[config.mk]
export PLATFORM = ihp-sg13g2
export DESIGN_NAME = imem_fetch_ctrl
export DESIGN_NICKNAME = d
export VERILOG_FILES = /design/src/rtl/imem_fetch_ctrl.sv
export SDC_FILE = /design/constraint.sdc
export NUM_CORES = 1
export LEC_CHECK = 0
export ABC_AREA = 1
export BUFFER_PORTS_ARGS = -buffer_cell sg13g2_buf_4
export CORE_UTILIZATION = 45
export DETAILED_ROUTE_END_ITERATION = 16
export GPL_ROUTABILITY_DRIVEN = 0
export PLACE_DENSITY_LB_ADDON = 0.12
export SYNTH_ARGS = -nofsm -noshare
export SYNTH_HDL_FRONTEND = slang
export SYNTH_SLANG_ARGS = --single-unit
[constraint.sdc]
create_clock -name clk -period 1.85 [get_ports clk]
set_input_delay 0.2775 -clock clk [delete_from_list [all_inputs] [get_ports clk]]
set_output_delay 0.2775 -clock clk [all_outputs]
set_load 0.01 [all_outputs]
[src/rtl/imem_fetch_ctrl.sv]
// Purpose : instruction-fetch controller; owns the instruction memory address port,
//           sequences the PC, loads IF/ID and shares the port with a debug reader.
// Latency : fetch data lands in IF/ID one edge after the PC is driven; debug data one edge after grant.
// Backpr. : stall freezes PC and IF/ID; a debug request waits for a stall or a forced slot.
//
// Ports:
//   clk, reset_n                          - clock (rising edge), async active-low reset
//   mem_address / mem_instruction         - combinational-read instruction memory port
//   stall, redirect, redirect_pc          - hazard hold and taken branch/jump target
//   ifid_instruction, ifid_pc4, ifid_valid - IF/ID pipeline register
//   pc                                    - current fetch PC
//   dbg_req, dbg_addr, dbg_gnt            - debug read request / same-cycle grant
//   dbg_data, dbg_valid                   - registered debug read data, one-cycle valid
//   fetch_fault                           - sticky out-of-range fetch flag
// Optional feature macro: IMEM_BOUNDS_CHECK_EN (fetch/debug range checking, fetch_fault).
module imem_fetch_ctrl #(
    parameter logic [31:0] RESET_PC     = 32'h0000_0000,
    parameter int          IMEM_WORDS   = 1024,
    parameter int          DBG_WAIT_MAX = 4
) (
    input  logic        clk,
    input  logic        reset_n,
    output logic [31:0] mem_address,
    input  logic [31:0] mem_instruction,
    input  logic        stall,
    input  logic        redirect,
    input  logic [31:0] redirect_pc,
    output logic [31:0] ifid_instruction,
    output logic [31:0] ifid_pc4,
    output logic        ifid_valid,
    output logic [31:0] pc,
    input  logic        dbg_req,
    input  logic [31:0] dbg_addr,
    output logic        dbg_gnt,
    output logic [31:0] dbg_data,
    output logic        dbg_valid,
    output logic        fetch_fault
);

`ifdef IMEM_BOUNDS_CHECK_EN
    localparam bit BOUNDS_EN = 1'b1;
`else
    localparam bit BOUNDS_EN = 1'b0;
`endif

    localparam int          CW          = (DBG_WAIT_MAX < 1) ? 1 : $clog2(DBG_WAIT_MAX + 1);
    localparam logic [CW-1:0] STARVE_MAX = CW'(DBG_WAIT_MAX);
    localparam logic [32:0] IMEM_BYTES  = 33'(IMEM_WORDS) << 2;
    localparam logic [31:0] RESET_PC_AL = {RESET_PC[31:2], 2'b00};

    typedef enum logic {BOOT, RUN} state_t;

    state_t        state, state_nxt;
    logic [31:0]   pc_q, pc_nxt;
    logic [31:0]   ifid_instr_q, ifid_instr_nxt;
    logic [31:0]   ifid_pc4_q, ifid_pc4_nxt;
    logic          ifid_vld_q, ifid_vld_nxt;
    logic [31:0]   dbg_dat_q, dbg_dat_nxt;
    logic          dbg_vld_q, dbg_vld_nxt;
    logic          fault_q, fault_nxt;
    logic [CW-1:0] starve_cnt, starve_nxt;
    logic [31:0]   dbg_addr_al;
    logic          fetch_oob;
    logic          dbg_oob;

    // Byte-offset bits of the incoming addresses are discarded by design.
    logic unused_addr_lsbs;
    assign unused_addr_lsbs = ^{dbg_addr[1:0], redirect_pc[1:0]};

    assign dbg_addr_al = {dbg_addr[31:2], 2'b00};
    // Range checks collapse to 0 when the feature is compiled out, so the
    // memory simply aliases modulo its depth.
    assign fetch_oob   = BOUNDS_EN && ({1'b0, pc_q} >= IMEM_BYTES);
    assign dbg_oob     = BOUNDS_EN && ({1'b0, dbg_addr_al} >= IMEM_BYTES);

    always_ff @(posedge clk or negedge reset_n) begin
        if (!reset_n) begin
            state        <= BOOT;
            pc_q         <= RESET_PC_AL;
            ifid_instr_q <= '0;
            ifid_pc4_q   <= '0;
            ifid_vld_q   <= 1'b0;
            dbg_dat_q    <= '0;
            dbg_vld_q    <= 1'b0;
            fault_q      <= 1'b0;
            starve_cnt   <= '0;
        end else begin
            state        <= state_nxt;
            pc_q         <= pc_nxt;
            ifid_instr_q <= ifid_instr_nxt;
            ifid_pc4_q   <= ifid_pc4_nxt;
            ifid_vld_q   <= ifid_vld_nxt;
            dbg_dat_q    <= dbg_dat_nxt;
            dbg_vld_q    <= dbg_vld_nxt;
            fault_q      <= fault_nxt;
            starve_cnt   <= starve_nxt;
        end
    end

    always_comb begin
        state_nxt      = state;
        pc_nxt         = pc_q;
        ifid_instr_nxt = ifid_instr_q;
        ifid_pc4_nxt   = ifid_pc4_q;
        ifid_vld_nxt   = ifid_vld_q;
        dbg_dat_nxt    = dbg_dat_q;
        dbg_vld_nxt    = 1'b0;
        fault_nxt      = fault_q;
        starve_nxt     = starve_cnt;
        dbg_gnt        = 1'b0;
        mem_address    = RESET_PC_AL;

        if (state == BOOT) begin
            // Single settling cycle: memory sees the reset PC, nothing is captured.
            state_nxt = RUN;
        end else begin
            // Debug gets the port for free while fetch is stalled, or is forced
            // in once it has been denied DBG_WAIT_MAX cycles in a row.
            dbg_gnt     = dbg_req && (stall || (starve_cnt == STARVE_MAX));
            mem_address = dbg_gnt ? dbg_addr_al : pc_q;

            if (dbg_gnt) begin
                dbg_vld_nxt = 1'b1;
                dbg_dat_nxt = dbg_oob ? 32'h0 : mem_instruction;
            end

            if (!dbg_req || dbg_gnt) begin
                starve_nxt = '0;
            end else if (starve_cnt != STARVE_MAX) begin
                starve_nxt = starve_cnt + 1'b1;
            end

            if (redirect) begin
                // Flush wins over stall and fetch; a same-cycle debug read still completes.
                pc_nxt         = {redirect_pc[31:2], 2'b00};
                ifid_instr_nxt = '0;
                ifid_pc4_nxt   = '0;
                ifid_vld_nxt   = 1'b0;
            end else if (dbg_gnt && !stall) begin
                // Forced debug slot stole the fetch: hold PC, present a bubble.
                ifid_vld_nxt = 1'b0;
            end else if (stall) begin
                // Hold everything.
            end else begin
                ifid_pc4_nxt = pc_q + 32'd4;
                pc_nxt       = pc_q + 32'd4;
                if (fetch_oob) begin
                    ifid_instr_nxt = '0;
                    ifid_vld_nxt   = 1'b0;
                    fault_nxt      = 1'b1;
                end else begin
                    ifid_instr_nxt = mem_instruction;
                    ifid_vld_nxt   = 1'b1;
                end
            end
        end
    end

    assign pc               = pc_q;
    assign ifid_instruction = ifid_instr_q;
    assign ifid_pc4         = ifid_pc4_q;
    assign ifid_valid       = ifid_vld_q;
    assign dbg_data         = dbg_dat_q;
    assign dbg_valid        = dbg_vld_q;
    assign fetch_fault      = fault_q;

endmodule

[ihp-sg13g2_excerpts/config.mk]
# Excerpt of ihp-sg13g2/config.mk
# The design's config.mk overrides what is set with ?=.
export DONT_USE_CELLS += \
sg13g2_lgcp_1 \
sg13g2_sighold \
sg13g2_slgcp_1 \
sg13g2_dfrbp_2
export IO_PLACER_V ?= Metal2
export IO_PLACER_H ?= Metal3
export CORE_MARGIN ?= 17.5
export PLACE_DENSITY ?= 0.65
export MIN_ROUTING_LAYER    ?= Metal2
export MAX_ROUTING_LAYER    ?= Metal5
[ihp-sg13g2_excerpts/tech.lef]
# Excerpt of ihp-sg13g2/lef/sg13g2_tech.lef
LAYER Metal2
  TYPE ROUTING ;
  DIRECTION VERTICAL ;
  PITCH 0.48 ;
  WIDTH 0.20 ;
END Metal2
LAYER Metal3
  TYPE ROUTING ;
  DIRECTION HORIZONTAL ;
  PITCH 0.42 ;
  WIDTH 0.20 ;
END Metal3
LAYER Metal4
  TYPE ROUTING ;
  DIRECTION VERTICAL ;
  PITCH 0.48 ;
  WIDTH 0.20 ;
END Metal4
LAYER Metal5
  TYPE ROUTING ;
  DIRECTION HORIZONTAL ;
  PITCH 0.42 ;
  WIDTH 0.20 ;
END Metal5
# Excerpt of ihp-sg13g2/lef/sg13g2_stdcell.lef
SITE CoreSite
  CLASS CORE ;
  SIZE 0.48 BY 3.78 ;
END CoreSite
[ihp-sg13g2_excerpts/setRC.tcl]
# Excerpt of ihp-sg13g2/setRC.tcl
# Resistance in kohm and capacitance in pF, per um of wire. Final timing uses extracted values instead.
set_layer_rc -layer Metal2 -resistance 2.53519E-03 -capacitance 1.69121E-04
set_layer_rc -layer Metal3 -resistance 1.54329E-03 -capacitance 1.82832E-04
set_layer_rc -layer Metal4 -resistance 6.31424E-04 -capacitance 1.66454E-04
set_layer_rc -layer Metal5 -resistance 6.84051E-04 -capacitance 8.57431E-05
set_wire_rc -signal -resistance 2.07259E-03 -capacitance 1.73072E-04
set_wire_rc -clock -resistance 2.48603E-03 -capacitance 1.44812E-04
[ihp-sg13g2_excerpts/cells.lib]
/* An excerpt, not the whole library; the values are those that the flow read. It holds, for a
   selection of cell families, the type with the most instances after synthesis (run 1). Some cells
   of the worst setup path after synthesis (run 1) are included. Delay tables are given for some
   arcs of that path, cut to the rows and columns near its slews and loads. Other cells, attributes
   and tables are omitted. */
/* ihp-sg13g2/lib/sg13g2_stdcell_typ_1p20V_25C.lib */
library (sg13g2_stdcell_typ_1p20V_25C) {
  delay_model : table_lookup;
  capacitive_load_unit (1,pf);
  leakage_power_unit : "1pW";
  time_unit : "1ns";
  voltage_unit : "1V";
  nom_temperature : 25;
  nom_voltage : 1.2;
  operating_conditions (sg13g2_stdcell_typ_1p20V_25C) {
    process : 1;
    temperature : 25;
    voltage : 1.2;
  }
  lu_table_template (TIMING_DELAY_7x7ds1) {
    variable_1 : input_net_transition;
    variable_2 : total_output_net_capacitance;
  }
  cell (sg13g2_buf_4) {
    area : 14.5152;
    pin (X) {
      direction : "output";
      function : "A";
      timing () {
        related_pin : "A";
        timing_sense : positive_unate;
        timing_type : combinational;
        cell_fall (TIMING_DELAY_7x7ds1) {
          index_1 ("0.0186, 0.0966, 0.174");
          index_2 ("0.001, 0.0936");
          values ( \
            "0.0624446, 0.126646", \
            "0.0998451, 0.165055", \
            "0.124525, 0.191821" \
          );
        }
      }
    }
    pin (A) {
      direction : "input";
      capacitance : 0.00370215;
    }
  }
  cell (sg13g2_dfrbpq_1) {
    area : 48.9888;
    cell_leakage_power : 510.516;
    pin (Q) {
      direction : "output";
      function : "IQ";
      timing () {
        related_pin : "CLK";
        timing_sense : non_unate;
        timing_type : rising_edge;
        cell_rise (TIMING_DELAY_7x7ds1) {
          index_1 ("0.0186, 0.0966");
          index_2 ("0.001, 0.0234, 0.039");
          values ( \
            "0.156312, 0.221556, 0.264872", \
            "0.193883, 0.259702, 0.303134" \
          );
        }
      }
    }
    pin (CLK) {
      direction : "input";
      capacitance : 0.00276968;
    }
    pin (D) {
      direction : "input";
      capacitance : 0.00141962;
    }
    pin (RESET_B) {
      direction : "input";
      capacitance : 0.00508666;
    }
    ff (IQ,IQN) {
      clear : "RESET_B'";
      clocked_on : "CLK";
      next_state : "D";
    }
  }
  cell (sg13g2_inv_1) {
    area : 5.4432;
    cell_leakage_power : 63.0032;
    pin (Y) {
      direction : "output";
      function : "!(A)";
    }
    pin (A) {
      direction : "input";
      capacitance : 0.00286745;
    }
  }
  cell (sg13g2_nand2_1) {
    area : 7.2576;
    cell_leakage_power : 81.2456;
    pin (Y) {
      direction : "output";
      function : "!(A*B)";
      timing () {
        related_pin : "A";
        timing_sense : negative_unate;
        timing_type : combinational;
        cell_rise (TIMING_DELAY_7x7ds1) {
          index_1 ("0.0186, 0.0966");
          index_2 ("0.001, 0.0234, 0.039");
          values ( \
            "0.022718, 0.0868603, 0.130096", \
            "0.0437056, 0.129513, 0.174291" \
          );
        }
      }
    }
    pin (A) {
      direction : "input";
      capacitance : 0.00288593;
    }
    pin (B) {
      direction : "input";
      capacitance : 0.00297812;
    }
  }
  cell (sg13g2_nand3_1) {
    area : 9.072;
    pin (Y) {
      direction : "output";
      function : "!(A*B*C)";
      timing () {
        related_pin : "A";
        timing_sense : negative_unate;
        timing_type : combinational;
        cell_fall (TIMING_DELAY_7x7ds1) {
          index_1 ("0.0186, 0.0966, 0.174, 0.3294");
          index_2 ("0.001, 0.0234, 0.039");
          values ( \
            "0.0439296, 0.180243, 0.273306", \
            "0.0694206, 0.217081, 0.310674", \
            "0.0856332, 0.252329, 0.347774", \
            "0.108146, 0.311207, 0.416124" \
          );
        }
      }
      timing () {
        related_pin : "B";
        timing_sense : negative_unate;
        timing_type : combinational;
        cell_fall (TIMING_DELAY_7x7ds1) {
          index_1 ("0.0186, 0.0966");
          index_2 ("0.001, 0.0234, 0.039");
          values ( \
            "0.0533148, 0.188643, 0.281644", \
            "0.0793009, 0.223065, 0.316535" \
          );
        }
      }
    }
    pin (A) {
      direction : "input";
      capacitance : 0.00287977;
    }
    pin (B) {
      direction : "input";
      capacitance : 0.00300949;
    }
    pin (C) {
      direction : "input";
      capacitance : 0.00297917;
    }
  }
  cell (sg13g2_nand4_1) {
    area : 10.8864;
    pin (Y) {
      direction : "output";
      function : "!(A*B*C*D)";
      timing () {
        related_pin : "A";
        timing_sense : negative_unate;
        timing_type : combinational;
        cell_fall (TIMING_DELAY_7x7ds1) {
          index_1 ("0.0966, 0.174, 0.3294");
          index_2 ("0.001, 0.0234, 0.039");
          values ( \
            "0.0832838, 0.269501, 0.392465", \
            "0.101703, 0.302745, 0.426483", \
            "0.128065, 0.362824, 0.492718" \
          );
        }
      }
    }
    pin (A) {
      direction : "input";
      capacitance : 0.00287103;
    }
    pin (B) {
      direction : "input";
      capacitance : 0.00301034;
    }
    pin (C) {
      direction : "input";
      capacitance : 0.00302907;
    }
    pin (D) {
      direction : "input";
      capacitance : 0.00299934;
    }
  }
  cell (sg13g2_nor3_2) {
    area : 16.3296;
    pin (Y) {
      direction : "output";
      function : "!(A+B+C)";
      timing () {
        related_pin : "C";
        timing_sense : negative_unate;
        timing_type : combinational;
        cell_rise (TIMING_DELAY_7x7ds1) {
          index_1 ("0.0186, 0.0966, 0.174, 0.3294, 0.6408");
          index_2 ("0.001, 0.0468");
          values ( \
            "0.0462979, 0.253526", \
            "0.0695274, 0.282839", \
            "0.0837911, 0.313448", \
            "0.103388, 0.372808", \
            "0.131708, 0.469908" \
          );
        }
      }
    }
    pin (A) {
      direction : "input";
      capacitance : 0.00575969;
    }
    pin (B) {
      direction : "input";
      capacitance : 0.0057518;
    }
    pin (C) {
      direction : "input";
      capacitance : 0.00557185;
    }
  }
  cell (sg13g2_o21ai_1) {
    area : 9.072;
    cell_leakage_power : 126.64;
    pin (Y) {
      direction : "output";
      function : "!((A1+A2)*B1)";
    }
    pin (A1) {
      direction : "input";
      capacitance : 0.00337155;
    }
    pin (A2) {
      direction : "input";
      capacitance : 0.0033406;
    }
    pin (B1) {
      direction : "input";
      capacitance : 0.00320963;
    }
  }
}
# Word-level counts from Yosys, hierarchy flattened

Index checks and enable logic that the tools add are counted.

Memories: 0
Bits in latches: 0
Bits in registers: 134
Word-level logic and storage cells: 43
Input port bits: 101
Bits in read-only memories: 0
Bits in writable memories: 0

Multiply operators: 0
Multiplexer cells: 17
$lt $le $gt $ge: 0
Divide/modulo/power cells: 0
Bitwise gates (word level): 0
Shifts and indexed selects: 0
$add $sub $neg: 2
Reductions and logical operators: 11
Equality and inequality tests: 5

Operators by type and width:

| operator                                                                | number |
|---|---|
| 32-bit two-way mux                                                      | 9 |
| 32-bit by 3-bit adder with 32-bit output, second input constant         | 1 |
| 1-bit two-way mux                                                       | 6 |
| 3-bit two-way mux                                                       | 2 |
| 2-bit AND reduction                                                     | 3 |
| 3-bit by 1-bit adder with 3-bit output, second input constant           | 1 |
| 3-bit equality test, second input constant                              | 1 |
| 3-bit by 1-bit inequality test with 1-bit output, second input constant | 1 |
| 3-bit inequality test, second input constant                            | 1 |
| 3-bit AND reduction                                                     | 1 |
| 1-bit logical AND                                                       | 2 |
| 1-bit zero test                                                         | 2 |
| 1-bit logical OR                                                        | 2 |
| 2-bit by 1-bit inequality test with 1-bit output, second input constant | 1 |
| 2-bit inequality test, second input constant                            | 1 |
| 2-bit nonzero test                                                      | 1 |

# Logic depth before layout (Yosys ltp)

Gate-level depths: netlist (run 1).

Depth in word-level cells: 6
Depth in mapped cells: 15
Gate-level depth less buffers: 14

# Worst setup path before layout (run 1)

Ideal clock, no wire load.

Kind: register to register
From: reg pc_q[2], in the netlist pc[2]
To: reg pc_q[31], in the netlist pc[31]
Cell stages (with the launch flop): 14
Clock period less this slack: 1.924 ns
Data required time: 1.731 ns
Path buffers: 1
Arrival: 1.805 ns
Slack: -0.074 ns
Setup time: 0.119 ns
Path through: dfrbpq_1 > nand3_1 > nor3_2 > nand4_1 > nor3_2 > nand4_1 > buf_4 > nor3_2 > nand4_1 > nor3_2 > nand3_1 > nand2_1 > nand3_1 > nand2_1

Word-level cells in the longest chain between the ends: 4

RTL lines:

| item                                     | line | RTL |
|---|---|---|
| from (decl)                              | 54   | `logic [31:0] pc_q, pc_nxt;` |
| from (signal assigned)                   | 89   | `pc_q <= pc_nxt;` |
| 32-bit by 3-bit adder with 32-bit output | 146  | `pc_nxt = pc_q + 32'd4;` |
| 32-bit two-way mux                       | 142  | `end else if (stall) begin` |
| 32-bit two-way mux                       | 139  | `end else if (dbg_gnt && !stall) begin` |
| 32-bit two-way mux                       | 133  | `if (redirect) begin` |

Every way passes these cells. The select of a mux whose other input is x is not followed.
A chain may end at the register's enable or synchronous reset.

# Final worst setup path (run 1)

From: reg pc_q[3], in the netlist pc[3]
To: reg pc_q[31], in the netlist pc[31]

Same word-level chain as after synthesis.

# The excerpt's cells in the synthesized netlist (run 1)

Cells by type:

| cell                          | number | area of all instances (µm²) |
|---|---|---|
| dfrbpq_1                      | 131    | 6417.5 |
| inv_1                         | 109    | 593.3 |
| nand2_1                       | 93     | 675.0 |
| o21ai_1                       | 87     | 789.3 |
| nand3_1                       | 43     | 390.1 |
| nand4_1                       | 5      | 54.4 |
| nor3_2                        | 4      | 65.3 |
| buf_4                         | 2      | 29.0 |
| types not in the excerpt (15) | 200    | 1953.4 |
| total                         | 674    | 10967.4 |

# Cell delays on the worst setup path before layout (run 1)

Ideal clock, no wire load.

Kind: register to register
Clock arrival at the launching flip-flop: 0.0000 ns

Arc by arc:

| cell     | pins     | edge in and out | slew at the input (ns) | output load (pF) | arc delay (ns) |
|---|---|---|---|---|---|
| dfrbpq_1 | CLK -> Q | rise -> rise    | 0.0000                 | 0.0191           | 0.2000 |
| nand3_1  | B -> Y   | rise -> fall    | 0.0867                 | 0.0143           | 0.1609 |
| nor3_2   | C -> Y   | fall -> rise    | 0.1456                 | 0.0118           | 0.1311 |
| nand4_1  | A -> Y   | rise -> fall    | 0.1257                 | 0.0143           | 0.2040 |
| nor3_2   | C -> Y   | fall -> rise    | 0.1982                 | 0.0140           | 0.1540 |
| nand4_1  | A -> Y   | rise -> fall    | 0.1458                 | 0.0036           | 0.1172 |
| buf_4    | A -> X   | fall -> fall    | 0.0961                 | 0.0168           | 0.1107 |
| nor3_2   | C -> Y   | fall -> rise    | 0.0304                 | 0.0153           | 0.1149 |
| nand4_1  | A -> Y   | rise -> fall    | 0.1369                 | 0.0111           | 0.1804 |
| nor3_2   | C -> Y   | fall -> rise    | 0.1685                 | 0.0146           | 0.1509 |
| nand3_1  | A -> Y   | rise -> fall    | 0.1452                 | 0.0058           | 0.1134 |
| nand2_1  | A -> Y   | fall -> rise    | 0.0915                 | 0.0029           | 0.0496 |
| nand3_1  | A -> Y   | rise -> fall    | 0.0375                 | 0.0057           | 0.0792 |
| nand2_1  | A -> Y   | fall -> rise    | 0.0739                 | 0.0014           | 0.0390 |

Arrival: 1.8054 ns
Data required time: 1.7314 ns
Slack: -0.0740 ns

==> results of run 1 <==
## registers in the layout, summed over array words and instances, names as in the netlist
name and count:
pc 30, ifid_pc4 31, ifid_instruction 32, ifid_valid 1
dbg_valid 1, state 1, dbg_data 32, starve_cnt 3
## path summary, 6_finish.rpt
| kind | from | slack [ns] | to |
|---|---|---|---|
| max in group asynchronous | reset_n | 1.21 | dbg_data[1] |
| setup reg to reg | pc[3] | -0.17 | pc[31] |
| setup / recovery | pc[3] | -0.17 | pc[31] |
| hold reg to reg | ifid_pc4[1] | 0.29 | ifid_pc4[1] |
| hold / removal | mem_instruction[18] | 0.09 | ifid_instruction[18] |
| min in group asynchronous | reset_n | 0.13 | ifid_instruction[26] |
## cell families (layout without fill, tap and decap cells)
| logic type | after synthesis | after routing |
|---|---|---|
| mux | 24 | 24 |
| xor+xnor | 2 | 2 |
| buf+inv | 153 | 533 |
| other cells | 2 | 6 |
| simple gates | 186 | 186 |
| flops | 131 | 131 |
| compound gates | 176 | 176 |
## routing by layer
layer,vias up,global-route usage [%]
Metal2,2772,27.0
Metal4,2,0
Metal1,3073,-
Metal5,-,0
Metal3,123,17.9
## synth_stat cells, drive strengths merged
library cell | count | area, um^2
nor3 | 9 | 111
nor2b | 2 | 18.1
nand3 | 43 | 390
tiehi | 1 | 7.26
buf | 44 | 334
xnor2 | 2 | 29.0
nand2b | 2 | 18.1
a22oi | 18 | 195
and3 | 1 | 12.7
tielo | 1 | 7.26
nand2 | 94 | 686
nor2 | 30 | 221
o21ai | 87 | 789
nand4 | 5 | 54.4
inv | 109 | 593
mux2 | 24 | 435
dfrbpq | 131 | 6420
a21oi | 70 | 635
a21o | 1 | 12.7
## repair_timing
item	4_1_cts	5_1_grt
setup buffers	32	11
hold buffers	0	0
gates resized for setup	3	34
pin swaps	1	9
endpoints found under the setup margin	13	56
## where the power goes
group          internal [mW]  switching, mW
sequential              4.38          0.214
clock                   2.57           1.04
combinational          0.819          0.719
## worst register-to-register path: stages, from the launching register on
cell and delay, ns:
dfrbpq_2 0.18, nand3_1 0.15, nor3_2 0.13, nand4_1 0.17
buf_1 0.13, nor3_2 0.09, nand4_1 0.11, buf_4 0.11
nor3_2 0.13, nand4_1 0.17, nor3_2 0.16, nand3_1 0.14
nand2_1 0.05, nand3_1 0.12, nand2_1 0.06
## metrics by stage
stage | hold slack, ns | instances | area, um^2
floorplan | 0.292 | 678 | 11000
global placement | 0.282 | 975 | 15100
detailed placement | 0.286 | 975 | 15100
CTS | 0.0582 | 1060 | 16800
global route | 0.0589 | 1058 | 16900
finish | 0.0859 | 1058 | 16900
## layout make-up
cell class	count	area share, %
Sequential cell	131	37.9
Timing Repair Buffer	371	27.5
Multi-Input combinational cell	388	21.8
Clock buffer	50	8.92
Inverter	109	3.53
Tie cell	6	0.257
Clock inverter	3	0.0964
==> results.json, run 1 <==
{
  "clockBufferDepth": 3,
  "syn_area_mm2": 0.0110,
  "initial_utilization_pct": 46.6,
  "rsz0062_at_grt": "true",
  "synth.distinct_cells": 23,
  "slew_headroom_pct": 90.1,
  "fmax_mhz": 495,
  "tritoncts": "built",
  "drc": 0,
  "worst-path-max-fanout": 4,
  "mostFrequentLayoutCell": "buf_4",
  "cp.required_ns": 2.09,
  "rows": 40,
  "ant_nets": 0,
  "setup_viol": 22,
  "critPathTopFamily": "simple AND/OR/NAND/NOR gates",
  "tns_ns": -2.14,
  "synth_compound_area_share_pct": 14.9,
  "fill_cells": 1104,
  "synth-warning-count": 1,
  "diodes": 0,
  "synth_cells": 674,
  "synth.area.mux_share_pct": 3.97,
  "yosys.area_share.simple_pct": 13.8,
  "fp.dieArea_mm2": 0.0365,
  "drive_above_1_share_pct": 33.6,
  "grt_pass1_wl_um": 45200,
  "overflow": 0,
  "register_area_mm2": 0.00642,
  "fin_skew_ns": 0.00905,
  "rr_worst_depth": 14,
  "violations": "fanout limit, setup timing",
  "io_pins": 265,
  "core-area_mm2": 0.0235,
  "wirelength_um": 30300,
  "first_pass_iters": 4,
  "power.ir.vdd_worst_mv": 13.7,
  "synth_seq_cells": 131,
  "worstSetupStartpointType": "flop",
  "n_tap_cell": 0,
  "worstSetupEndpointType": "flop",
  "cts_buffers": 49,
  "wl_metal2_um": 15900,
  "vias_per_cell": 5.64,
  "setup_slack_ns": -0.169,
  "post_drt_wl_per_cell_um": 28.6,
  "area_delta_synth_final_pct": 54.5,
  "cp_cell_sequence": "nand3_1, nor3_2, nand4_1, buf_1, nor3_2, nand4_1, buf_4, nor3_2, nand4_1, nor3_2, nand3_1, nand2_1, nand3_1, nand2_1",
  "cts_sinks": 131,
  "grt_pass1_vias": 6303,
  "utilization_pct": 72.0,
  "worst_pin_slew_ns": 0.249,
  "ys_seq_area_share_pct": 58.5,
  "clk_latency_ns": 0.36,
  "route.metal3.wl_um": 13800,
  "clkTransAtPathRegs_ns": 0.02,
  "cp.buffers_inverters": 2,
  "crit_cells": 14,
  "cellLeakagePower_nw": 562,
  "die_w_um": 191,
  "layout_common_cells": "buf_4 (264), dfrbpq_1 (128), inv_1 (109)",
  "synth_comb_area_leader": "compound AO/OA/AOI/OAI gates",
  "metal4_length_um": 519,
  "top_layer_used": "Metal5",
  "min_path_type": "input port to flop",
  "die_y_um": 191,
  "antenna_found_initial": 0,
  "num_vias": 5970,
  "place_ws_ns": -0.0354,
  "power.density_mw_per_mm2": 575,
  "maxSlewViolCount": 0,
  "drt-initial-drc-count": 298,
  "maxCapViolCount": 0,
  "synth-xor-area-share_pct": 0.265,
  "cts_root_buffer": "buf_8",
  "power_mw": 9.74,
  "slowest_stage": "dfrbpq_2",
  "whs_path_depth": 3,
  "hpwl_um": 23900,
  "cpMostUsedCell": "nor3_2",
  "cp.arrival_ns": 2.26,
  "crit_type": "flop to flop",
  "period_share_pct": 109,
  "grt_max_degree": 17,
  "numPortBuffers": 255,
  "cpPeakStageDelay_ns": 0.18,
  "multiInputGateArea_mm2": 0.00369,
  "syn_avg_cell_area_um2": 16.3,
  "htree_num_levels": 5,
  "final-hold-violation-count": 0,
  "fin_nets": 1157,
  "status": "finished, violations left",
  "grtUsageTotal_pct": 11.0,
  "drv_fanout": 1,
  "min_period_ns": 2.02
}
Note: power is estimated with default switching activity, not from simulation.
==> run 2, diff against run 1 <==
Settings changed: PLACE_DENSITY set to 0.78, PLACE_DENSITY_LB_ADDON 0.12 to unset.
==> results.json, run 2 (synthesis results as in run 1) <==
{
  "status": "finished, violations left",
  "violations": "fanout limit, setup timing",
  "rrSetupSlack_ns": -0.05,
  "r2r_end": "ifid_pc4[28]",
  "num_vias": 5803,
  "rsz0062_at_grt": "true",
  "clk_latency_ns": 0.36,
  "crit_cells": 15,
  "fp.dieArea_mm2": 0.0365,
  "layout_common_cells": "buf_4 (260), dfrbpq_1 (128), inv_1 (110)",
  "initial_utilization_pct": 46.6,
  "cpPeakStageDelay_ns": 0.19,
  "fin_nets": 1149,
  "cellLeakagePower_nw": 583,
  "drive_above_1_share_pct": 32.9,
  "cts_buffers": 49,
  "wirelength_um": 29100,
  "min_path_type": "input port to flop",
  "worstSetupEndpointType": "flop",
  "power_frac_seq_pct": 47.2,
  "final-hold-violation-count": 0,
  "die_y_um": 191,
  "worst-path-max-fanout": 4,
  "cp-endpoint": "ifid_pc4[28]",
  "drc": 0,
  "overflow": 0,
  "p_sw_mw": 1.96,
  "grt_pass1_vias": 6054,
  "use_metal2_pct": 25.4,
  "vias_per_cell": 5.52,
  "clkTransAtPathRegs_ns": 0.02,
  "maxCapViolCount": 0,
  "hpwl_um": 23200,
  "core-area_mm2": 0.0235,
  "top_usage_layer": "Metal2",
  "fill_cells": 1052,
  "drv_fanout": 1,
  "ant_nets": 0,
  "utilization_pct": 71.4,
  "htree_num_levels": 5,
  "p_int_mw": 7.77,
  "holdWs_ns": 0.0816,
  "power_mw": 9.73,
  "first_pass_iters": 4,
  "fmax_mhz": 526,
  "grt_max_degree": 17,
  "cp.buffers_inverters": 4,
  "p_comb_share_pct": 15.5,
  "clockBufferDepth": 3,
  "slowest_stage": "dfrbpq_2",
  "post_drt_wl_per_cell_um": 27.7,
  "numPortBuffers": 255,
  "timing.rr.start": "pc[3]",
  "period_share_pct": 103,
  "n_tap_cell": 0,
  "worst_pin_slew_ns": 0.241,
  "critPathTopFamily": "simple AND/OR/NAND/NOR gates",
  "placed_area_mm2": 0.0150,
  "maxSlewViolCount": 0,
  "crit_start": "pc[3]",
  "grtUsageTotal_pct": 10.6,
  "metal4_usage_pct": 0.220,
  "mostFrequentLayoutCell": "buf_4",
  "tritoncts": "built",
  "cts-hold-fix-buffers": 0,
  "power.ir.vdd_worst_mv": 6.83,
  "slew_headroom_pct": 90.4,
  "setup_viol": 8,
  "clockPowerShare_pct": 37.3,
  "io_pins": 265,
  "min_period_ns": 1.90,
  "rows": 40,
  "cp.arrival_ns": 2.13,
  "gr-usage-metal3_pct": 17.4,
  "drt-initial-drc-count": 307,
  "crit_type": "flop to flop",
  "rr_worst_depth": 15,
  "fin_skew_ns": 0.00753,
  "antenna_found_initial": 0,
  "cp.required_ns": 2.08,
  "cts_sinks": 131,
  "fin_area_mm2": 0.0168,
  "power.density_mw_per_mm2": 579,
  "tns_ns": -0.246,
  "diodes": 0,
  "cp_cell_sequence": "nand3_1, nor3_2, nand4_1, buf_1, nor3_2, nand4_1, buf_2, nor3_2, nand4_1, nor3_2, buf_1, inv_2, nand2_2, nand3_1, o21ai_1",
  "grt_pass1_wl_um": 43800,
  "worstSetupStartpointType": "flop",
  "cts_root_buffer": "buf_8",
  "area_delta_synth_final_pct": 53.2,
  "swShare_pct": 20.1,
  "cpMostUsedCell": "nor3_2",
  "setup_slack_ns": -0.0502,
  "die_w_um": 191
}
==> run 2: cell count changes in the layout (fill, tap and decap cells not counted), sizes merged <==
cell / delta
buf: -7
==> run 2: layout make-up <==
type	instances	area [um^2]	area share [%]
clock buffer	51	1520	9.04
clock inverter	3	16.3	0.0972
inverter	109	597	3.55
multi-input combinational	388	3650	21.7
sequential	131	6420	38.2
tie	6	43.5	0.259
timing repair buffer	363	4550	27.1
==> run 2: power groups by stage <==
stage	clock network, mW	registers (mW)	logic (mW)
global route	3.80	4.63	1.64
detailed placement	0	4.61	1.50
finish	3.63	4.59	1.51
CTS	3.65	4.59	1.51
global placement	0	4.61	1.48
floorplan	0	4.64	0.452
==> run 2: per-layer routing <==
metal	routed length (um)	vias to the layer above	share of wire (%)
Metal5	0	-	0
Metal4	586	0	2.0
Metal1	-	3056	-
Metal3	13500	102	46
Metal2	15100	2645	52
==> run 2: worst min-delay path by stage <==
stage	startpoint	end	depth (start not counted)
6_report	mem_instruction[1]	ifid_instruction[1]	3
3_5_place_dp	ifid_pc4[1]	ifid_pc4[1]	1
4_1_cts	mem_instruction[1]	ifid_instruction[1]	3
2_1_floorplan	ifid_pc4[1]	ifid_pc4[1]	1
5_1_grt	mem_instruction[29]	ifid_instruction[29]	3
3_3_place_gp	ifid_pc4[7]	ifid_pc4[7]	2
==> run 2: stage by stage <==
stage | instances | setup WS [ns]
floorplan | 678 | -0.0459
global placement | 978 | 0.0455
detailed placement | 978 | -0.0319
CTS | 1047 | -0.000372
global route | 1051 | -0.223
finish | 1051 | -0.0502
==> run 2: worst reg2reg max path, delay by kind of cell, from the launching register on <==
| family | cells | stage delay (ns) |
|---|---|---|
| AOI/OAI and AO/OA | 1 | 0.06 |
| buffers and inverters | 4 | 0.38 |
| DFF | 1 | 0.19 |
| and+or+nand+nor | 10 | 1.13 |
==> run 2: timing repair <==
item / in CTS / in global routing
resized for setup: 3 / 21
pin swaps: 1 / 4
setup endpoints to repair: 22 / 44
setup buffers: 15 / 8
==> run 3, diff against run 2 <==
Settings changed: BUFFER_PORTS_ARGS -buffer_cell sg13g2_buf_4 to -buffer_cell sg13g2_buf_2, PLACE_DENSITY 0.78 to 0.87.
==> results.json, run 3 (synthesis results as in run 1) <==
{
  "status": "finished, violations left",
  "violations": "fanout limit, setup timing",
  "rows": 40,
  "worstSetupStartpointType": "flop",
  "vias_per_cell": 5.86,
  "drv_fanout": 1,
  "post_drt_wl_per_cell_um": 29.7,
  "drive_above_1_share_pct": 33.1,
  "tritoncts": "built",
  "ant_nets": 0,
  "drc": 0,
  "crit_type": "flop to flop",
  "min_path_type": "input port to flop",
  "htree_num_levels": 5,
  "initial_utilization_pct": 46.6,
  "wl_metal2_um": 16100,
  "cp.arrival_ns": 2.16,
  "cts_sinks": 131,
  "overflow": 0,
  "slowest_stage": "nor3_2",
  "cts-hold-fix-buffers": 0,
  "layout_common_cells": "buf_2 (269), dfrbpq_1 (128), inv_1 (111)",
  "grtUsageTotal_pct": 11.0,
  "fin_area_mm2": 0.0154,
  "die_y_um": 191,
  "power.ir.vdd_worst_mv": 9.34,
  "area_delta_synth_final_pct": 40.2,
  "core-area_mm2": 0.0235,
  "cp.required_ns": 2.10,
  "diodes": 0,
  "die_w_um": 191,
  "setup_slack_ns": -0.0601,
  "grt_pass1_vias": 6106,
  "slew_headroom_pct": 90.1,
  "top_layer_used": "Metal5",
  "worst-path-max-fanout": 5,
  "fin_nets": 1145,
  "metal4_length_um": 1350,
  "grt_max_degree": 17,
  "first_pass_iters": 4,
  "io_pins": 265,
  "clkTransAtPathRegs_ns": 0.02,
  "cp.buffers_inverters": 1,
  "cpPeakStageDelay_ns": 0.20,
  "cts_root_buffer": "buf_8",
  "cpMostUsedCell": "nor3_2",
  "cts_buffers": 49,
  "rsz0062_at_grt": "true",
  "n_tap_cell": 0,
  "register_area_mm2": 0.00642,
  "antenna_found_initial": 0,
  "place_inst": 979,
  "cp_cell_sequence": "nand3_1, nor3_2, nand4_1, nor3_2, nand4_1, buf_2, nor3_2, nand4_1, nor3_2, nand3_1, nand2_1, nand3_1, nand2_1",
  "setup_viol": 5,
  "fmax_mhz": 524,
  "worstSetupEndpointType": "flop",
  "power.density_mw_per_mm2": 617,
  "final-hold-violation-count": 0,
  "clockBufferDepth": 3,
  "fill_cells": 1162,
  "cellLeakagePower_nw": 630,
  "critPathTopFamily": "simple AND/OR/NAND/NOR gates",
  "mostFrequentLayoutCell": "buf_2",
  "worst_pin_slew_ns": 0.249,
  "period_share_pct": 103,
  "route.metal3.wl_um": 13600,
  "wirelength_um": 31100,
  "multiInputGateArea_mm2": 0.00366,
  "fin_skew_ns": 0.00799,
  "maxSlewViolCount": 0,
  "clk_latency_ns": 0.37,
  "numPortBuffers": 255,
  "maxCapViolCount": 0,
  "tns_ns": -0.177,
  "num_vias": 6125,
  "drt-initial-drc-count": 420,
  "hpwl_um": 23600,
  "min_period_ns": 1.91,
  "placed_area_mm2": 0.0137,
  "grt_pass1_wl_um": 45300,
  "fin_cells": 1046,
  "fp.dieArea_mm2": 0.0365
}
-- run 3: worst reg2reg max path, stage delays in order, from the launching register on --
cell	delay [ns]
dfrbpq_2	0.19
nand3_1	0.12
nor3_2	0.11
nand4_1	0.16
nor3_2	0.13
nand4_1	0.10
buf_2	0.12
nor3_2	0.11
nand4_1	0.19
nor3_2	0.20
nand3_1	0.15
nand2_1	0.07
nand3_1	0.10
nand2_1	0.06
-- run 3: power breakdown --
part	switching [mW]	internal [mW]
Sequential	0.204	4.38
Clock	1.06	2.57
Combinational	0.714	0.549
-- run 3: layout make-up --
type | count | share of cell area [%]
Clock buffer | 50 | 9.83
Clock inverter | 3 | 0.106
Inverter | 109 | 3.87
Multi-Input combinational cell | 388 | 23.8
Sequential cell | 131 | 41.8
Tie cell | 6 | 0.283
Timing Repair Buffer | 359 | 20.3
-- run 3: repair_timing --
item                       in CTS  in global routing
setup endpoints to repair      11                 43
resized for setup               3                 19
hold endpoints to repair        0                  0
setup buffers                   1                 14
pin swaps                       0                  9
-- run 3: path summary, 6_finish.rpt --
path | startpoint | end | slack (ns) | cells after the start
setup / recovery | pc[3] | pc[31] | -0.06 | 13
hold / removal | redirect_pc[10] | pc[10] | 0.09 | 3
setup reg to reg | pc[3] | pc[31] | -0.06 | 13
hold reg to reg | ifid_pc4[9] | ifid_pc4[9] | 0.28 | 2
max in group asynchronous | reset_n | ifid_instruction[24] | 1.12 | 3
min in group asynchronous | reset_n | dbg_data[12] | 0.33 | 2
-- run 3: layer usage --
layer	global-route usage (%)	up-vias
Metal4	0.391	2
Metal1	-	3054
Metal2	27.4	2826
Metal3	17.4	243
Metal5	0	-
-- run 3: through the flow --
step	setup WS [ns]	util [%]	total power, mW	hold slack [ns]
2_1_floorplan	-0.0459	-	5.10	0.292
3_3_place_gp	0.0703	58.1	5.79	0.276
3_5_place_dp	-0.00945	58.1	5.84	0.281
4_1_cts	0.00574	64.7	9.48	0.0658
5_1_grt	-0.285	65.4	9.79	0.0663
6_report	-0.0601	65.4	9.48	0.0874
